===== src/rtl/mem_dep_pkg.sv =====
// Shared types and helpers for the memory dependency tracker (mem_dep_tracker).
package mem_dep_pkg;

    localparam int MD_ADDR_W    = 32;
    localparam int MD_BLK_BYTES = 4;

    localparam logic [1:0] SZ_1B = 2'd0;
    localparam logic [1:0] SZ_2B = 2'd1;
    localparam logic [1:0] SZ_4B = 2'd2;
    localparam logic [1:0] SZ_8B = 2'd3;

    function automatic logic [3:0] size_bytes(input logic [1:0] size);
        logic [3:0] nb;
        case (size)
            SZ_1B:   nb = 4'd1;
            SZ_2B:   nb = 4'd2;
            SZ_4B:   nb = 4'd4;
            SZ_8B:   nb = 4'd8;
            default: nb = 4'd8;
        endcase
        return nb;
    endfunction

    // One pending write: both chunks are kept so later reads can be checked against either half.
    typedef struct packed {
        logic [MD_ADDR_W-1:0]    addr1;
        logic [MD_BLK_BYTES-1:0] mask1;
        logic                    v2;
        logic [MD_ADDR_W-1:0]    addr2;
        logic [MD_BLK_BYTES-1:0] mask2;
    } dep_entry_t;

endpackage


===== src/rtl/mem_chunk_split.sv =====
// Splits one byte access into up to two BLK_BYTES-aligned chunk descriptors.
module mem_chunk_split
    import mem_dep_pkg::*;
#(
    parameter int ADDR_W    = MD_ADDR_W,
    parameter int BLK_BYTES = MD_BLK_BYTES
) (
    input  logic                 en,
    input  logic [ADDR_W-1:0]    addr,
    input  logic [1:0]           size,
    output logic                 size_err,
    output logic                 v1,
    output logic                 v2,
    output logic [ADDR_W-1:0]    addr1,
    output logic [ADDR_W-1:0]    addr2,
    output logic [BLK_BYTES-1:0] mask1,
    output logic [BLK_BYTES-1:0] mask2
);

    localparam int OFF_W = $clog2(BLK_BYTES);

    logic [3:0]             nbytes;
    logic [OFF_W-1:0]       off;
    logic [2*BLK_BYTES-1:0] full;
    logic [ADDR_W-1:0]      base;

    always_comb begin
        nbytes   = size_bytes(size);
        off      = addr[OFF_W-1:0];
        size_err = en && (nbytes > 4'(BLK_BYTES));
        // Byte lanes touched, laid out across two consecutive chunks.
        for (int i = 0; i < 2*BLK_BYTES; i++) begin
            full[i] = (i >= int'(off)) && (i < int'(off) + int'(nbytes));
        end
        base  = {addr[ADDR_W-1:OFF_W], {OFF_W{1'b0}}};
        v1    = en && !size_err;
        addr1 = v1 ? base : '0;
        addr2 = v1 ? base + ADDR_W'(BLK_BYTES) : '0;
        mask1 = v1 ? full[BLK_BYTES-1:0] : '0;
        mask2 = v1 ? full[2*BLK_BYTES-1:BLK_BYTES] : '0;
        v2    = v1 && (|full[2*BLK_BYTES-1:BLK_BYTES]);
    end

endmodule


===== src/rtl/mem_dep_tracker.sv =====
// Pending-write queue with read-after-write stall; optional stall counter under MEM_DEP_STAT_EN.
module mem_dep_tracker
    import mem_dep_pkg::*;
#(
    parameter int ADDR_W    = MD_ADDR_W,
    parameter int BLK_BYTES = MD_BLK_BYTES,
    parameter int DEPTH     = 4
) (
    input  logic                       CLK,
    input  logic                       RST,
    input  logic                       V,
    input  logic                       MEM_RD,
    input  logic                       MEM_WR,
    input  logic [ADDR_W-1:0]          RD_ADDR,
    input  logic [ADDR_W-1:0]          WR_ADDR,
    input  logic [1:0]                 SIZE,
    input  logic                       WR_DONE,
    output logic                       RD_V1_OUT,
    output logic                       RD_V2_OUT,
    output logic [ADDR_W-1:0]          RD_ADDR1_OUT,
    output logic [ADDR_W-1:0]          RD_ADDR2_OUT,
    output logic [BLK_BYTES-1:0]       RD_MASK1_OUT,
    output logic [BLK_BYTES-1:0]       RD_MASK2_OUT,
    output logic                       WR_V1_OUT,
    output logic                       WR_V2_OUT,
    output logic [ADDR_W-1:0]          WR_ADDR1_OUT,
    output logic [ADDR_W-1:0]          WR_ADDR2_OUT,
    output logic [BLK_BYTES-1:0]       WR_MASK1_OUT,
    output logic [BLK_BYTES-1:0]       WR_MASK2_OUT,
    output logic                       SIZE_ERR_OUT,
    output logic                       STALL_OUT,
    output logic [$clog2(DEPTH+1)-1:0] COUNT_OUT,
    output logic [15:0]                STALL_CNT_OUT
);

    localparam int PTR_W = $clog2(DEPTH);
    localparam int CNT_W = $clog2(DEPTH+1);

    logic rd_err, wr_err, size_err;
    logic rd_dep, full_stall, stall, push, pop;

    dep_entry_t       entry_q [DEPTH];
    dep_entry_t       entry_d [DEPTH];
    logic [DEPTH-1:0] valid_q, valid_d;
    logic [PTR_W-1:0] head_q, head_d, tail_q, tail_d;
    logic [CNT_W-1:0] count_q, count_d;

    mem_chunk_split #(.ADDR_W(ADDR_W), .BLK_BYTES(BLK_BYTES)) u_rd_split (
        .en(V & MEM_RD), .addr(RD_ADDR), .size(SIZE), .size_err(rd_err),
        .v1(RD_V1_OUT), .v2(RD_V2_OUT), .addr1(RD_ADDR1_OUT), .addr2(RD_ADDR2_OUT),
        .mask1(RD_MASK1_OUT), .mask2(RD_MASK2_OUT)
    );

    mem_chunk_split #(.ADDR_W(ADDR_W), .BLK_BYTES(BLK_BYTES)) u_wr_split (
        .en(V & MEM_WR), .addr(WR_ADDR), .size(SIZE), .size_err(wr_err),
        .v1(WR_V1_OUT), .v2(WR_V2_OUT), .addr1(WR_ADDR1_OUT), .addr2(WR_ADDR2_OUT),
        .mask1(WR_MASK1_OUT), .mask2(WR_MASK2_OUT)
    );

    function automatic logic chunk_hit(input logic v, input logic [ADDR_W-1:0] a,
                                       input logic [BLK_BYTES-1:0] m, input dep_entry_t e);
        return v && (((a == e.addr1) && (|(m & e.mask1))) ||
                     (e.v2 && (a == e.addr2) && (|(m & e.mask2))));
    endfunction

    function automatic logic [PTR_W-1:0] ptr_inc(input logic [PTR_W-1:0] p);
        return (p == PTR_W'(DEPTH-1)) ? '0 : p + PTR_W'(1);
    endfunction

    // An entry being retired this cycle still blocks reads; the hazard clears one cycle later.
    always_comb begin
        rd_dep = 1'b0;
        for (int e = 0; e < DEPTH; e++) begin
            if (valid_q[e]) begin
                rd_dep = rd_dep
                       | chunk_hit(RD_V1_OUT, RD_ADDR1_OUT, RD_MASK1_OUT, entry_q[e])
                       | chunk_hit(RD_V2_OUT, RD_ADDR2_OUT, RD_MASK2_OUT, entry_q[e]);
            end
        end
        size_err   = rd_err | wr_err;
        full_stall = V && MEM_WR && !size_err && (count_q == CNT_W'(DEPTH));
        stall      = rd_dep | full_stall;
        push       = WR_V1_OUT && !stall;
        pop        = WR_DONE && (count_q != '0);
    end

    always_comb begin
        entry_d = entry_q;
        valid_d = valid_q;
        head_d  = head_q;
        tail_d  = tail_q;
        if (pop) begin
            valid_d[head_q] = 1'b0;
            head_d          = ptr_inc(head_q);
        end
        if (push) begin
            entry_d[tail_q] = '{addr1: WR_ADDR1_OUT, mask1: WR_MASK1_OUT, v2: WR_V2_OUT,
                                addr2: WR_ADDR2_OUT, mask2: WR_MASK2_OUT};
            valid_d[tail_q] = 1'b1;
            tail_d          = ptr_inc(tail_q);
        end
        count_d = count_q + CNT_W'(push) - CNT_W'(pop);
    end

    always_ff @(posedge CLK or negedge RST) begin
        if (!RST) begin
            for (int i = 0; i < DEPTH; i++) entry_q[i] <= '0;
            valid_q <= '0;
            head_q  <= '0;
            tail_q  <= '0;
            count_q <= '0;
        end else begin
            entry_q <= entry_d;
            valid_q <= valid_d;
            head_q  <= head_d;
            tail_q  <= tail_d;
            count_q <= count_d;
        end
    end

    assign SIZE_ERR_OUT = size_err;
    assign STALL_OUT    = stall;
    assign COUNT_OUT    = count_q;

`ifdef MEM_DEP_STAT_EN
    logic [15:0] stall_cnt_q, stall_cnt_d;

    always_comb begin
        stall_cnt_d = stall_cnt_q;
        if (stall && (stall_cnt_q != 16'hFFFF)) stall_cnt_d = stall_cnt_q + 16'd1;
    end

    always_ff @(posedge CLK or negedge RST) begin
        if (!RST) stall_cnt_q <= '0;
        else      stall_cnt_q <= stall_cnt_d;
    end

    assign STALL_CNT_OUT = stall_cnt_q;
`else
    assign STALL_CNT_OUT = '0;
`endif

endmodule


===== config.mk =====
export PLATFORM = asap7
export DESIGN_NAME = mem_dep_tracker
export DESIGN_NICKNAME = d
export VERILOG_FILES = /design/src/rtl/mem_dep_pkg.sv /design/src/rtl/mem_chunk_split.sv /design/src/rtl/mem_dep_tracker.sv
export SDC_FILE = /design/constraint.sdc
export NUM_CORES = 1
export LEC_CHECK = 0
export ABC_AREA = 1
export BUFFER_PORTS_ARGS = -buffer_cell BUFx2_ASAP7_75t_R
export CAP_MARGIN = 30
export CORE_MARGIN = 1.2
export CORE_UTILIZATION = 50
export CORNER = BC
export CTS_BUF_LIST = BUFx16f_ASAP7_75t_R
export CTS_CLUSTER_SIZE = 16
export DETAILED_ROUTE_END_ITERATION = 7
export MAX_ROUTING_LAYER = M5
export PLACE_DENSITY = 0.75
export REMOVE_ABC_BUFFERS = 1
export SYNTH_ARGS = -nofsm -noshare
export SYNTH_HDL_FRONTEND = slang
export SYNTH_SLANG_ARGS = --single-unit

===== constraint.sdc =====
# times in ps, capacitances in fF
create_clock -name CLK -period 390 [get_ports CLK]
set_input_delay 19.5 -clock CLK [delete_from_list [all_inputs] [get_ports CLK]]
set_output_delay 19.5 -clock CLK [all_outputs]
set_load 1 [all_outputs]

==> run summary, run 1 <==
The synthesized design devotes to its leading area cell type 24.6% of total area. The run finished, with violations left. Setup repair after global routing could not meet its margin everywhere. The number of cells on the worst reg-to-reg path is 19. Max-cap violations in this run came to 0. The final reports fail on slew limit, setup timing. The number of distinct library cell variants in the gate-level netlist after synthesis is 41. The portion of the post-synthesis area used by sequential elements came out at 24.6%. The chip height is 31.7 microns. The depth of the worst hold-timing path is 4. The number of vias per cell after detailed routing is 8.03. Summing the areas of all compound-gate instances in the mapped netlist gives 17.6% of the synthesized area. The floorplan has 107 rows. The simple-gate area share of the yosys netlist is 37.9%. Based on the critical path, the design can be clocked at up to 2540 MHz.

The clock tree buffer depth is 3. The worst-case vdd ir drop came out at 0.00870 V. The data arrival time of the worst path is 436 ps. The total die area came out at 1000 sq um.

Across the routed clock network, the largest skew measured is 8.97 ps. The die is 31.7 microns wide. The total global routing overflow is 0.

The number of top-level design ports came out at 241. The first-pass iteration count of the detailed router came out at 5. The synthesized netlist devotes 10.2% of its cell area to XOR and XNOR gates. The share of post-route cells with drive strength above 1 is 30.1%. The worst path uses 101% of the clock period. The slew at the pin closest to its max-slew limit came out at 396 ps.

TritonCTS built the clock tree. The total of fill cells in the finished design is 4468. The number of warning messages in the yosys log came out at 1. The diode insertion count for antenna repair came out at 0. The cell sitting at the root of the clock tree is a BUFx16f_ASAP7_75t_R. The remaining max-slew budget at the tightest pin came out at -23.8%. The largest fanout on the critical path is 11.

The worst setup path is of the input pin to flip-flop kind. Summing internal, switching and leakage power gives 7750 uW. The leakage dissipation is 0.341 uW. The sequential cell area came out at 106 sq um. The number of design rule violations left after detail routing is 0.

The cell accounting for the most synthesized area is DFFASRHQNx1_ASAP7_75t_R. The number of global-route vias before repair is 31100. The type of element launching the critical path is an input pin. After the last flow step, the layout net total stands at 4375. The shortest clock period the worst path allows after layout came out at 394 ps. Synthesis produced a netlist whose cell count is 3398. The effective utilization at floorplan is 50.8%.

In this run the worst hold path is classified as input pin to flip-flop. The post-route worst hold slack is 8.22 ps. The later-pin clock latency in the skew report is 64 ps. The number of pins exceeding their max-slew limit in the final report was 39.

The number of endpoints failing setup at the final stage came out at 57. The most used flip-flop cell after synthesis is DFFASRHQNx1_ASAP7_75t_R. The routability congestion estimate from global placement is 0.830. The global router's overall resource usage came out at 23.5%. The worst setup path is captured at a flip-flop. The count of endpoints failing hold in the final timing report is 0. The core box area is 844 sq um. The synthesized-area fraction occupied by adder cells is 0.0476%. The synthesized design contains 279 register bits. The share of synthesized flip-flops with an asynchronous set or reset came out at 100%. The area growth from synthesis to final layout came out at 20.8%. In this run, the number of DRC markers left after iteration 0 of detailed routing was 748. Dividing the detail-routed wire length by the instance count gives 3.41 microns. The setup slack of the critical path after layout is -4.13 ps. The total via count in the routed design is 36700. After synthesis, the largest family of logic cells by area is simple AND/OR/NAND/NOR gates. The sum of routed wire length over all layers came out at 15600 microns. The synthesized area divided by synthesized cell count came out at 0.126 sq um. The largest net degree at the start of global routing came out at 75.

The post-synthesis cell area is 429 sq um. The remaining antenna violation count came out at 0. CTS saw 279 sinks. The area of the multi-input gates is 284 sq um. The power density over the cells came out at 14900 nW/um^2. The number of I/O port buffers is 214. Clock-pin slew was measured on the worst setup and hold paths at 13 ps. Data on the critical path is required at its endpoint by 432 ps. The total CTS buffers is 21.

The wire length of the first global-routing pass is 21300 microns. Detailed placement ended at an HPWL of 12700 microns. The H-tree depth is 1. By area the synthesized netlist is led by DFFASRHQNx1_ASAP7_75t_R 25%, NAND3x1_ASAP7_75t_R 13%, NAND2x1_ASAP7_75t_R 12%, XOR2x2_ASAP7_75t_R 10%, OAI21x1_ASAP7_75t_R 10%.
## logic make-up (layout without fill, tap and decap cells)
| logic type | Yosys count | after routing |
|---|---|---|
| AO/OA/AOI/OAI | 629 | 629 |
| XOR/XNOR | 274 | 274 |
| adder cells (fa/ha/maj) | 1 | 1 |
| buffers and inverters | 707 | 1310 |
| flip-flops | 279 | 279 |
| other | 2 | 305 |
| AND/OR/NAND/NOR | 1506 | 1506 |
## routing by layer
layer,global-route usage [%],wire length (microns),vias up
M7,-,0,-
M6,-,0,0
M5,4.77,689,0
M4,8.34,2990,485
M3,35.7,7310,3946
M2,39.7,4620,19900
M1,-,-,12400
## stage by stage
| stage | area (sq um) | TNS (ps) | instances | utilization (%) | setup slack (ps) |
|---|---|---|---|---|---|
| after detailed placement | 502 | -19161 | 4491 | 59.5 | -77.2 |
| after floorplan | 421 | -1262720 | 3446 | - | -4727 |
| final | 519 | -99.2 | 4572 | 61.4 | -4.13 |
| after global placement | 502 | -18353 | 4491 | 59.5 | -73.2 |
| after CTS | 511 | 0 | 4535 | 60.5 | 2.28 |
| after global routing | 519 | -60.4 | 4572 | 61.4 | -3.44 |
## flip-flops by register name, indices dropped and copies added, names as in the netlist
register,count
COUNT_OUT,3
entry_q,268
valid_q,4
tail_q,2
head_q,2
## cell usage in the layout (no fill, tap or decap), drive strengths merged, types with 33 or more instances in the layout
cell	synthesis	layout
DFFASRHQN	279	279
NOR2	289	289
TIEHI	1	279
AOI21	81	81
AND2	68	68
XOR2	274	274
OAI21	368	368
BUF	255	854
NOR3	33	33
NAND2	612	612
NAND3	351	351
AOI22	76	76
INV	452	456
AO21	33	33
AND3	89	89
AND4	47	47
## timing repair
item                       4_1_cts  5_1_grt
setup buffers                    9       34
hold endpoints to repair        92        0
setup endpoints to repair      257      270
gates cloned                     0        3
hold buffers                    10        0
pin swaps                        3       76
## cells in the mapped netlist (7+ instances only)
cell / instances
NOR3x1_ASAP7_75t_R: 33
BUFx2_ASAP7_75t_R: 194
BUFx6f_ASAP7_75t_R: 11
AOI211x1_ASAP7_75t_R: 7
NAND2x1_ASAP7_75t_R: 597
OAI22x1_ASAP7_75t_R: 12
AO32x1_ASAP7_75t_R: 9
OAI21x1_ASAP7_75t_R: 368
DFFASRHQNx1_ASAP7_75t_R: 279
AOI22x1_ASAP7_75t_R: 76
NOR2x1_ASAP7_75t_R: 275
BUFx3_ASAP7_75t_R: 42
AND2x2_ASAP7_75t_R: 68
AOI21x1_ASAP7_75t_R: 81
INVx1_ASAP7_75t_R: 449
OR5x1_ASAP7_75t_R: 8
XOR2x2_ASAP7_75t_R: 273
AND4x1_ASAP7_75t_R: 47
NAND3x1_ASAP7_75t_R: 349
AO21x1_ASAP7_75t_R: 33
NOR2x2_ASAP7_75t_R: 14
NAND2x2_ASAP7_75t_R: 15
AND3x1_ASAP7_75t_R: 89
AO22x1_ASAP7_75t_R: 8
OA21x2_ASAP7_75t_R: 24
## worst max-delay path, cell delays in order
cell and delay (ps):
BUFx2_ASAP7_75t_R 15, BUFx6f_ASAP7_75t_R 17, NAND2x1_ASAP7_75t_R 13, NOR2x1_ASAP7_75t_R 15
NAND2x1_ASAP7_75t_R 13, BUFx6f_ASAP7_75t_R 17, INVx1_ASAP7_75t_R 13, NAND3x1_ASAP7_75t_R 20
OAI21x1_ASAP7_75t_R 15, NAND2x2_ASAP7_75t_R 27, BUFx6f_ASAP7_75t_R 19, NAND2x1_ASAP7_75t_R 7
AOI21x1_ASAP7_75t_R 10, NAND2x1_ASAP7_75t_R 12, INVx1_ASAP7_75t_R 10, NAND2x1_ASAP7_75t_R 11
NOR2x1_ASAP7_75t_R 13, OAI21x1_ASAP7_75t_R 9, NAND3x1_ASAP7_75t_R 20, NOR2x2_ASAP7_75t_R 16
BUFx6f_ASAP7_75t_R 18, NAND3x2_ASAP7_75t_R 12, BUFx12f_ASAP7_75t_R 17, BUFx3_ASAP7_75t_R 20
BUFx12f_ASAP7_75t_R 13, OAI21x1_ASAP7_75t_R 8, NAND2x1_ASAP7_75t_R 13
## final cells by class
cell class | count | share of cell area (%)
Multi-Input combinational cell | 2410 | 54.8
Sequential cell | 279 | 20.4
Timing Repair Buffer | 833 | 15.5
Inverter | 452 | 3.84
Tie cell | 305 | 2.57
Tap cell | 268 | 1.51
Clock buffer | 21 | 1.30
Clock inverter | 4 | 0.0647
## path summary, 6_finish.rpt
check	from	endpoint	slack [ps]
max	RD_ADDR[14]	entry_q[135]	-4
min	WR_ADDR[5]	entry_q[46]	8
max reg2reg	entry_q[7]	entry_q[278]	13
min reg2reg	entry_q[113]	entry_q[113]	47
max in group asynchronous	RST	entry_q[207]	311
min in group asynchronous	RST	entry_q[209]	14
## power by group
group	internal (uW)	switching (uW)
sequential	1370	448
clock	497	445
combinational	1940	3050
No activity file was read; power rests on OpenSTA's default activity.
==> inputs of run 2 (changes only) <==
--- a/config.mk
+++ b/config.mk
@@ -8,12 +8,13 @@
 export ABC_AREA = 1
 export BUFFER_PORTS_ARGS = -buffer_cell BUFx2_ASAP7_75t_R
 export CAP_MARGIN = 30
-export CORE_MARGIN = 1.2
+export CORE_MARGIN = 1.5
 export CORE_UTILIZATION = 50
 export CORNER = BC
 export CTS_BUF_LIST = BUFx16f_ASAP7_75t_R
 export CTS_CLUSTER_SIZE = 16
 export DETAILED_ROUTE_END_ITERATION = 7
+export GPL_ROUTABILITY_DRIVEN = 0
 export MAX_ROUTING_LAYER = M5
 export PLACE_DENSITY = 0.75
 export REMOVE_ABC_BUFFERS = 1
==> run summary, run 2 (same netlist as run 1, synthesis figures left out) <==
The length of routed M4 wiring came out at 2860 microns (-4.3%). The first-pass iteration count of the detailed router is 7 (+2). The min-delay analysis places its worst path in the category input pin to flip-flop. The total die area was 1040 sq um (+3.8%). The top cell types in the final layout, fill and taps aside, are 582 x NAND2x1_ASAP7_75t_R, 484 x BUFx3_ASAP7_75t_R, 444 x INVx1_ASAP7_75t_R. The sort of element at the end of the critical path is a flip-flop. The remaining max-slew budget at the tightest pin came to 5.81% (+30 points).

The number of global-route vias before repair came out at 30700 (-1.0%). The post-route worst hold slack is 6.67 ps (-1.55 ps). The worst-case vdd ir drop came out at 0.0104 V (+19%).

The top routing layer in use is M5. The slew at the pin closest to its max-slew limit came out at 301 ps (-94.6 ps). In this run the clock root is driven by a BUFx16f_ASAP7_75t_R. The effective utilization at floorplan came out at 50.3% (-0.56 points). The number of pins exceeding their max-slew limit in the final report is 0 (-100%). The chip height came to 32.3 microns (+1.9%). The shortest clock period the worst path allows after layout is 393 ps (-1.46 ps). The critical path is of the input pin to flip-flop type.

The flop-to-flop setup slack is -0.5 ps (-14 ps). The number of design rule violations left after detail routing is 0 (unchanged). The number of top-level design ports came out at 241 (unchanged). The count of endpoints failing hold in the final timing report is 0 (unchanged). The largest net degree at the start of global routing is 92 (+23%). The total CTS buffers came out at 21 (unchanged). The number of endpoints failing setup at the final stage is 9 (-84%). The number of DRC markers after the initial detailed-route iteration is 867 (+16%). The data arrival time of the worst path came out at 437 ps (about the same). The M2 routed wirelength after detailed routing was 4680 microns (+1.5%). In this run the most critical hold path is launched from WR_ADDR[9].

Compared with the post-synthesis result, the final layout area differs by 20.5%. The floorplan row count was 108 (+0.93%). The H-tree depth is 1 (unchanged). The M3 layer wire length in the routed design came out at 7500 microns (+2.6%). The remaining antenna violation count was 0 (unchanged).

In this run the critical register-to-register path is launched from entry_q[79]. The total number of nets in the final design is 4378 (+0.069%). The largest fanout on the critical path is 9 (-2). The run finished, with violations left. The maximum frequency from static timing analysis is 2550 MHz (+0.37%). The sum of routed wire length over all layers is 15700 microns (+0.64%). The required time of the critical path is 434 ps (+2 ps). More flip-flops sit in one register than any other, and that register is entry_q. The checks that failed: setup timing. For hold timing, the worst endpoint is entry_q[232]. The number of flip-flops in the largest register came out at 268 (unchanged). The type of element launching the critical path is an input pin.

The diode insertion count for antenna repair is 0 (unchanged). The max-cap check violation count came out at 0 (unchanged). The width of the die came out at 32.3 microns (+1.9%).

The number of vias per cell after detailed routing came to 8.17 (+1.7%). The path depth of the worst reg2reg path came out at 22 (+3). The leakage dissipation came out at 0.338 uW (-0.90%). The post-route setup TNS was -10.3 ps (+88.9 ps). The worst-case clock skew came to 10.1 ps (+1.15 ps). The number of I/O port buffers came out at 214 (unchanged). The depth of the worst hold-timing path was 4 (unchanged). The wire length of the first global-routing pass is 21300 microns (unchanged). The global router's overall resource usage is 22.6% (-0.95 points). The later-pin clock latency in the skew report is 66 ps (+2 ps). The share of post-route cells with drive strength above 1 is 30.2% (+0.088 points). The setup slack of the critical path after layout came to -2.67 ps (+1.46 ps). TritonCTS built the clock tree. The fraction of the cycle the final worst path needs came out at 101% (-0.37 points).

The detailed-route wire length per cell came to 3.43 microns (+0.49%). The total via count in the routed design is 37400 (+1.9%). The total global routing overflow came out at 0 (unchanged). The core box area is 853 sq um (+1.1%).

The endpoint identified for the worst register-to-register timing path is entry_q[166]. The power density over the cells came out at 15000 nW/um^2 (+0.59%). The clock tree buffer depth came out at 3 (unchanged). The HPWL after detailed placement was 12800 microns (+0.56%). The final design utilization is 60.6% (-0.85 points). The most common cell after layout, fill and taps aside is NAND2x1_ASAP7_75t_R. The total number of clock tree sinks came to 279 (unchanged). The clock transition at the registers of the reported paths is 14 ps (about the same). The total power of the final layout is 7770 uW (+0.31%). Setup repair after global routing could not meet its margin everywhere.
run 2: metrics by stage:
stage / setup WS (ps) / instances / cell area (sq um)
floorplan: -4727 / 3446 / 421
global placement: -67.0 / 4494 / 501
detailed placement: -68.7 / 4495 / 501
CTS: 5.27 / 4532 / 509
global route: -4.08 / 4579 / 517
finish: -2.67 / 4579 / 517
run 2: worst max-delay path by stage:
stage               startpoint      endpoint  slack [ps]  cells after the start
floorplan            tail_q[1]  entry_q[101]       -4727                      3
global placement    RD_ADDR[7]  entry_q[163]         -67                     23
detailed placement  RD_ADDR[7]  entry_q[166]         -69                     23
CTS                    SIZE[1]     STALL_OUT           5                     20
global route        RD_ADDR[2]  COUNT_OUT[2]          -4                     26
finish              RD_ADDR[3]  entry_q[166]          -3                     25
run 2: cell type report:
| type | instances | area [sq um] |
|---|---|---|
| multi-input cells | 2410 | 284 |
| inverters | 452 | 19.9 |
| fillers | 4390 | 336 |
| clock inverters | 5 | 0.379 |
| tie cells | 305 | 13.3 |
| repair buffers | 836 | 78.7 |
| well taps | 271 | 7.90 |
| flip-flops and latches | 279 | 106 |
| clock buffers | 21 | 6.74 |
run 2: repair_timing:
item                                   4_1_cts  5_1_grt
gates cloned                                 0        2
gates resized for setup                      7       55
endpoints found under the hold margin       70       12
pin swaps                                    6       43
setup buffers                                2       46
hold buffers                                 9        1
setup endpoints to repair                   54      242
run 2: per-layer routing:
layer	up-vias	track usage [%]
M1	12400	-
M2	20300	39.6
M3	4256	35.3
M4	451	5.98
M5	0	3.74
M6	0	-
M7	-	-
run 2: where the power goes:
part / internal [uW] / switching (uW)
combinational: 1940 / 3070
sequential: 1370 / 441
clock: 498 / 443
run 2: worst max-delay path, cell delays in order:
cell	delay (ps)
BUFx3_ASAP7_75t_R	12
NAND2x2_ASAP7_75t_R	15
NOR2x2_ASAP7_75t_R	20
NAND2x2_ASAP7_75t_R	20
NOR2x2_ASAP7_75t_R	24
NAND2x2_ASAP7_75t_R	18
NAND2x1_ASAP7_75t_R	14
NAND2x2_ASAP7_75t_R	23
BUFx3_ASAP7_75t_R	18
NAND2x1_ASAP7_75t_R	6
NAND2x1_ASAP7_75t_R	11
NOR2x1_ASAP7_75t_R	17
NAND3x1_ASAP7_75t_R	19
BUFx3_ASAP7_75t_R	17
NOR3x1_ASAP7_75t_R	10
NAND2x1_ASAP7_75t_R	13
AOI21x1_ASAP7_75t_R	10
NOR3x1_ASAP7_75t_R	15
NAND3x1_ASAP7_75t_R	20
NOR2x2_ASAP7_75t_R	18
BUFx12f_ASAP7_75t_R	17
BUFx6f_ASAP7_75t_R	15
BUFx6f_ASAP7_75t_R	16
NAND3x1_ASAP7_75t_R	11
NAND2x1_ASAP7_75t_R	14
==> inputs of run 3 (changes only) <==
--- a/config.mk
+++ b/config.mk
@@ -12,6 +12,7 @@
 export CORE_UTILIZATION = 50
 export CORNER = BC
 export CTS_BUF_LIST = BUFx16f_ASAP7_75t_R
+export CTS_CLUSTER_DIAMETER = 20
 export CTS_CLUSTER_SIZE = 16
 export DETAILED_ROUTE_END_ITERATION = 7
 export GPL_ROUTABILITY_DRIVEN = 0
==> constraint.sdc (replaced) <==
# times in ps, capacitances in fF
create_clock -name CLK -period 390 [get_ports CLK]
set_input_delay 58.5 -clock CLK [delete_from_list [all_inputs] [get_ports CLK]]
set_output_delay 58.5 -clock CLK [all_outputs]
set_load 1 [all_outputs]
==> run summary, run 3 (same netlist as run 1, synthesis figures left out) <==
The cell sitting at the root of the clock tree is a BUFx16f_ASAP7_75t_R. In the layout the commonest cells are 577 x NAND2x1_ASAP7_75t_R, 550 x BUFx3_ASAP7_75t_R, 440 x INVx1_ASAP7_75t_R. The data arrival time of the worst path is 401 ps (-36 ps). The library cell contributing the largest single delay on the critical path is NAND2x2_ASAP7_75t_R.

The worst-case clock skew is 8.56 ps (-1.55 ps). The slew at the pin closest to its max-slew limit is 227 ps (-74.1 ps). STA classifies the critical path endpoint as an output pin. The wire length of the first global-routing pass is 22600 microns (+6.0%). The area of the multi-input gates is 298 sq um (+4.7%). The flow ran to the end, but the final reports show violations. The clock transition at the registers of the reported paths came to 11 ps (-3 ps). The total CTS buffers came out at 21 (unchanged). The switching power total is 4180 uW (+5.7%). The number of top-level design ports is 241 (unchanged).

The total global routing overflow is 0 (unchanged). The number of global-route vias before repair came out at 32300 (+5.0%). The clock tree buffer depth is 3 (unchanged).

The number of endpoints failing setup at the final stage was 278 (+269). The total of fill cells in the finished design was 3861 (-12%). The buffering stage count on the worst path with inverters included came to 9 (+3).

The number of vias per cell after detailed routing came out at 8.16 (about the same). The post-route setup TNS is -14373 ps (-14363 ps). The most common cell after layout, fill and taps aside is NAND2x1_ASAP7_75t_R.

The leakage dissipation is 0.394 uW (+17%). TritonCTS built the clock tree. The remaining max-slew budget at the tightest pin is 29.0% (+23 points).

The sequential cell area is 106 sq um (unchanged). The number of design rule violations left after detail routing was 0 (unchanged). The count of endpoints failing hold in the final timing report is 0 (unchanged). The diode insertion count for antenna repair is 0 (unchanged). The number of pins exceeding their max-slew limit in the final report came out at 0 (unchanged). The max-cap check violation count came out at 0 (unchanged). STA classifies the critical path startpoint as an input pin.

The portion of total power attributed to combinational logic is 66.3% (+1.8 points). The path depth of the worst reg2reg path was 22 (unchanged). The source of the worst register-to-register timing path is entry_q[230]. The worst reg2reg path endpoint is entry_q[239]. The sum of routed wire length over all layers came out at 16700 microns (+6.2%). The number of DRC markers after the initial detailed-route iteration came out at 855 (-1.4%). The largest register by flop count is entry_q.

The core box area is 853 sq um (unchanged). The largest net degree at the start of global routing came to 88 (-4.3%). The part of the total power dissipated in sequential elements is 22.3% (-1.1 points). The remaining antenna violation count came out at 0 (unchanged).

The worst-case vdd ir drop is 0.00647 V (-38%). The total via count in the routed design came out at 38600 (+3.3%). The required time of the critical path is 332 ps (-103 ps). The floorplan row count came to 108 (unchanged). The part of the power in the clock network came out at 11.4% (-0.7 points). Setup repair after global routing could not meet its margin everywhere. The flop-to-flop setup slack is -22 ps (-21 ps).

The path class of the tightest hold or removal check is input pin to asynchronous set/reset pin. The effective utilization at floorplan is 50.3% (unchanged). The fraction of the cycle the final worst path needs came out at 118% (+17 points). The signal on the critical path passes through BUFx2 -> BUFx3 -> NAND2x1 -> NOR2x1 -> NAND2x2 -> BUFx3 -> OAI21x1 -> NAND2x1 -> NOR2x1 -> BUFx3 -> OAI22x1 -> NOR2x1 -> NAND2x1 -> INVx1 -> NAND3x1 -> NOR3x1 -> OAI21x1 -> NAND2x1 -> NOR2x2 -> BUFx6f -> BUFx6f -> INVx2 -> BUFx3.

The share of post-route cells with drive strength above 1 came out at 35.3% (+5.0 points). The setup slack of the critical path after layout was -69.7 ps (-67.1 ps). The highest cell delay on the worst timing path came out at 29 ps (+5 ps). The HPWL after detailed placement is 13000 microns (+1.6%). The chip height came out at 32.3 microns (unchanged). The switching power share of the total is 51.2% (+0.27 points). The worst-case setup slack after placement is -113 ps (-44.1 ps). The shortest clock period the worst path allows after layout is 460 ps (+67.1 ps). The first-pass iteration count of the detailed router was 6 (-1).

The number of hold buffers added after cts is 0 (-9). The total die area came out at 1040 sq um (unchanged). The detailed-route wire length per cell came to 3.52 microns (+2.8%). The number of I/O port buffers is 214 (unchanged). The total number of clock tree sinks is 279 (unchanged). The global router's overall resource usage is 23.9% (+1.3 points). The final design utilization came to 65.8% (+5.2 points).

The largest fanout on the critical path came out at 5 (-4). The power density over the cells is 14600 nW/um^2 (-3.2%). The worst setup path category is input pin to output pin.

The later-pin clock latency in the skew report came out at 64 ps (-2 ps). On the critical path the largest part of the delay comes from simple AND/OR/NAND/NOR gates. The H-tree depth came out at 1 (unchanged). The number of flip-flops in the largest register is 268 (unchanged). The internal power consumption came out at 3990 uW (+4.6%). The width of the die came out at 32.3 microns (unchanged). The final reports fail on setup timing. The total power of the final layout is 8170 uW (+5.2%). The area growth from synthesis to final layout came out at 30.9%.

The maximum frequency from static timing analysis came out at 2180 MHz (-15%). The total number of nets in the final design is 4535 (+3.6%).
-- run 3: cell count changes in the layout (fill, tap and decap cells not counted), sizes merged --
cell	delta
BUF	+157
CKINVDC	+1
INV	-5
-- run 3: power by group through the flow --
stage                     Clock [uW]  Combinational, uW  Sequential [uW]
after global placement             0               4830             1820
final                            930               5420             1820
after CTS                        916               5120             1800
after detailed placement           0               4860             1820
after global routing             950               5490             1830
after floorplan                    0               2570             1500
-- run 3: per-layer routing --
metal / up-vias / track usage, % / wire length (microns)
M4: 626 / 7.08 / 3290
M5: 0 / 3.59 / 804
M3: 4619 / 38.1 / 8000
M2: 20800 / 40.8 / 4590
M6: 0 / - / 0
M1: 12600 / - / -
M7: - / - / 0
-- run 3: worst register-to-register path, stage by stage, from the launching register on --
cell and delay, ps:
DFFASRHQNx1_ASAP7_75t_R 47, INVx1_ASAP7_75t_R 20, NAND3x1_ASAP7_75t_R 19, NAND2x1_ASAP7_75t_R 13, NAND2x1_ASAP7_75t_R 13, NOR2x1_ASAP7_75t_R 11, NAND2x1_ASAP7_75t_R 16, NOR2x1_ASAP7_75t_R 12
NAND2x1_ASAP7_75t_R 16, NOR2x1_ASAP7_75t_R 17, BUFx3_ASAP7_75t_R 17, NAND2x1_ASAP7_75t_R 9, NOR2x1_ASAP7_75t_R 11, NAND2x1_ASAP7_75t_R 15, AOI21x1_ASAP7_75t_R 12, NOR3x1_ASAP7_75t_R 14
NAND3x1_ASAP7_75t_R 20, NOR2x2_ASAP7_75t_R 20, BUFx6f_ASAP7_75t_R 19, BUFx12f_ASAP7_75t_R 15, BUFx12f_ASAP7_75t_R 29, NAND3x1_ASAP7_75t_R 15, NAND2x1_ASAP7_75t_R 15
-- run 3: worst max path at each step --
stage,from,endpoint,cells after the start
after floorplan,tail_q[1],entry_q[101],3
after global placement,RD_ADDR[7],STALL_OUT,21
after detailed placement,RD_ADDR[7],STALL_OUT,21
after CTS,RD_ADDR[9],STALL_OUT,23
after global routing,RD_ADDR[14],STALL_OUT,23
final,RD_ADDR[14],STALL_OUT,23
-- run 3: area by class of cell --
| class | count | area share, % |
|---|---|---|
| tie | 305 | 2.37 |
| sequential | 279 | 18.8 |
| clock inverter | 1 | 0.0623 |
| tap | 271 | 1.41 |
| inverter | 452 | 3.56 |
| clock buffer | 21 | 1.20 |
| multi-input combinational | 2410 | 53.0 |
| timing repair buffer | 993 | 19.5 |
-- run 3: through the flow --
step / hold slack (ps) / instances / area, sq um
finish: 2.77 / 4732 / 562
global route: 4.90 / 4732 / 562
CTS: 3.51 / 4709 / 548
detailed placement: 46.7 / 4583 / 510
global placement: 46.4 / 4583 / 510
floorplan: 41.6 / 3446 / 421
-- run 3: repair_timing --
| item | 4_1_cts | 5_1_grt |
|---|---|---|
| endpoints found under the hold margin | 0 | 0 |
| cloned | 33 | 3 |
| gates resized for setup | 321 | 177 |
| pin swaps | 223 | 216 |
| setup endpoints to repair | 282 | 281 |
| setup buffers | 72 | 46 |
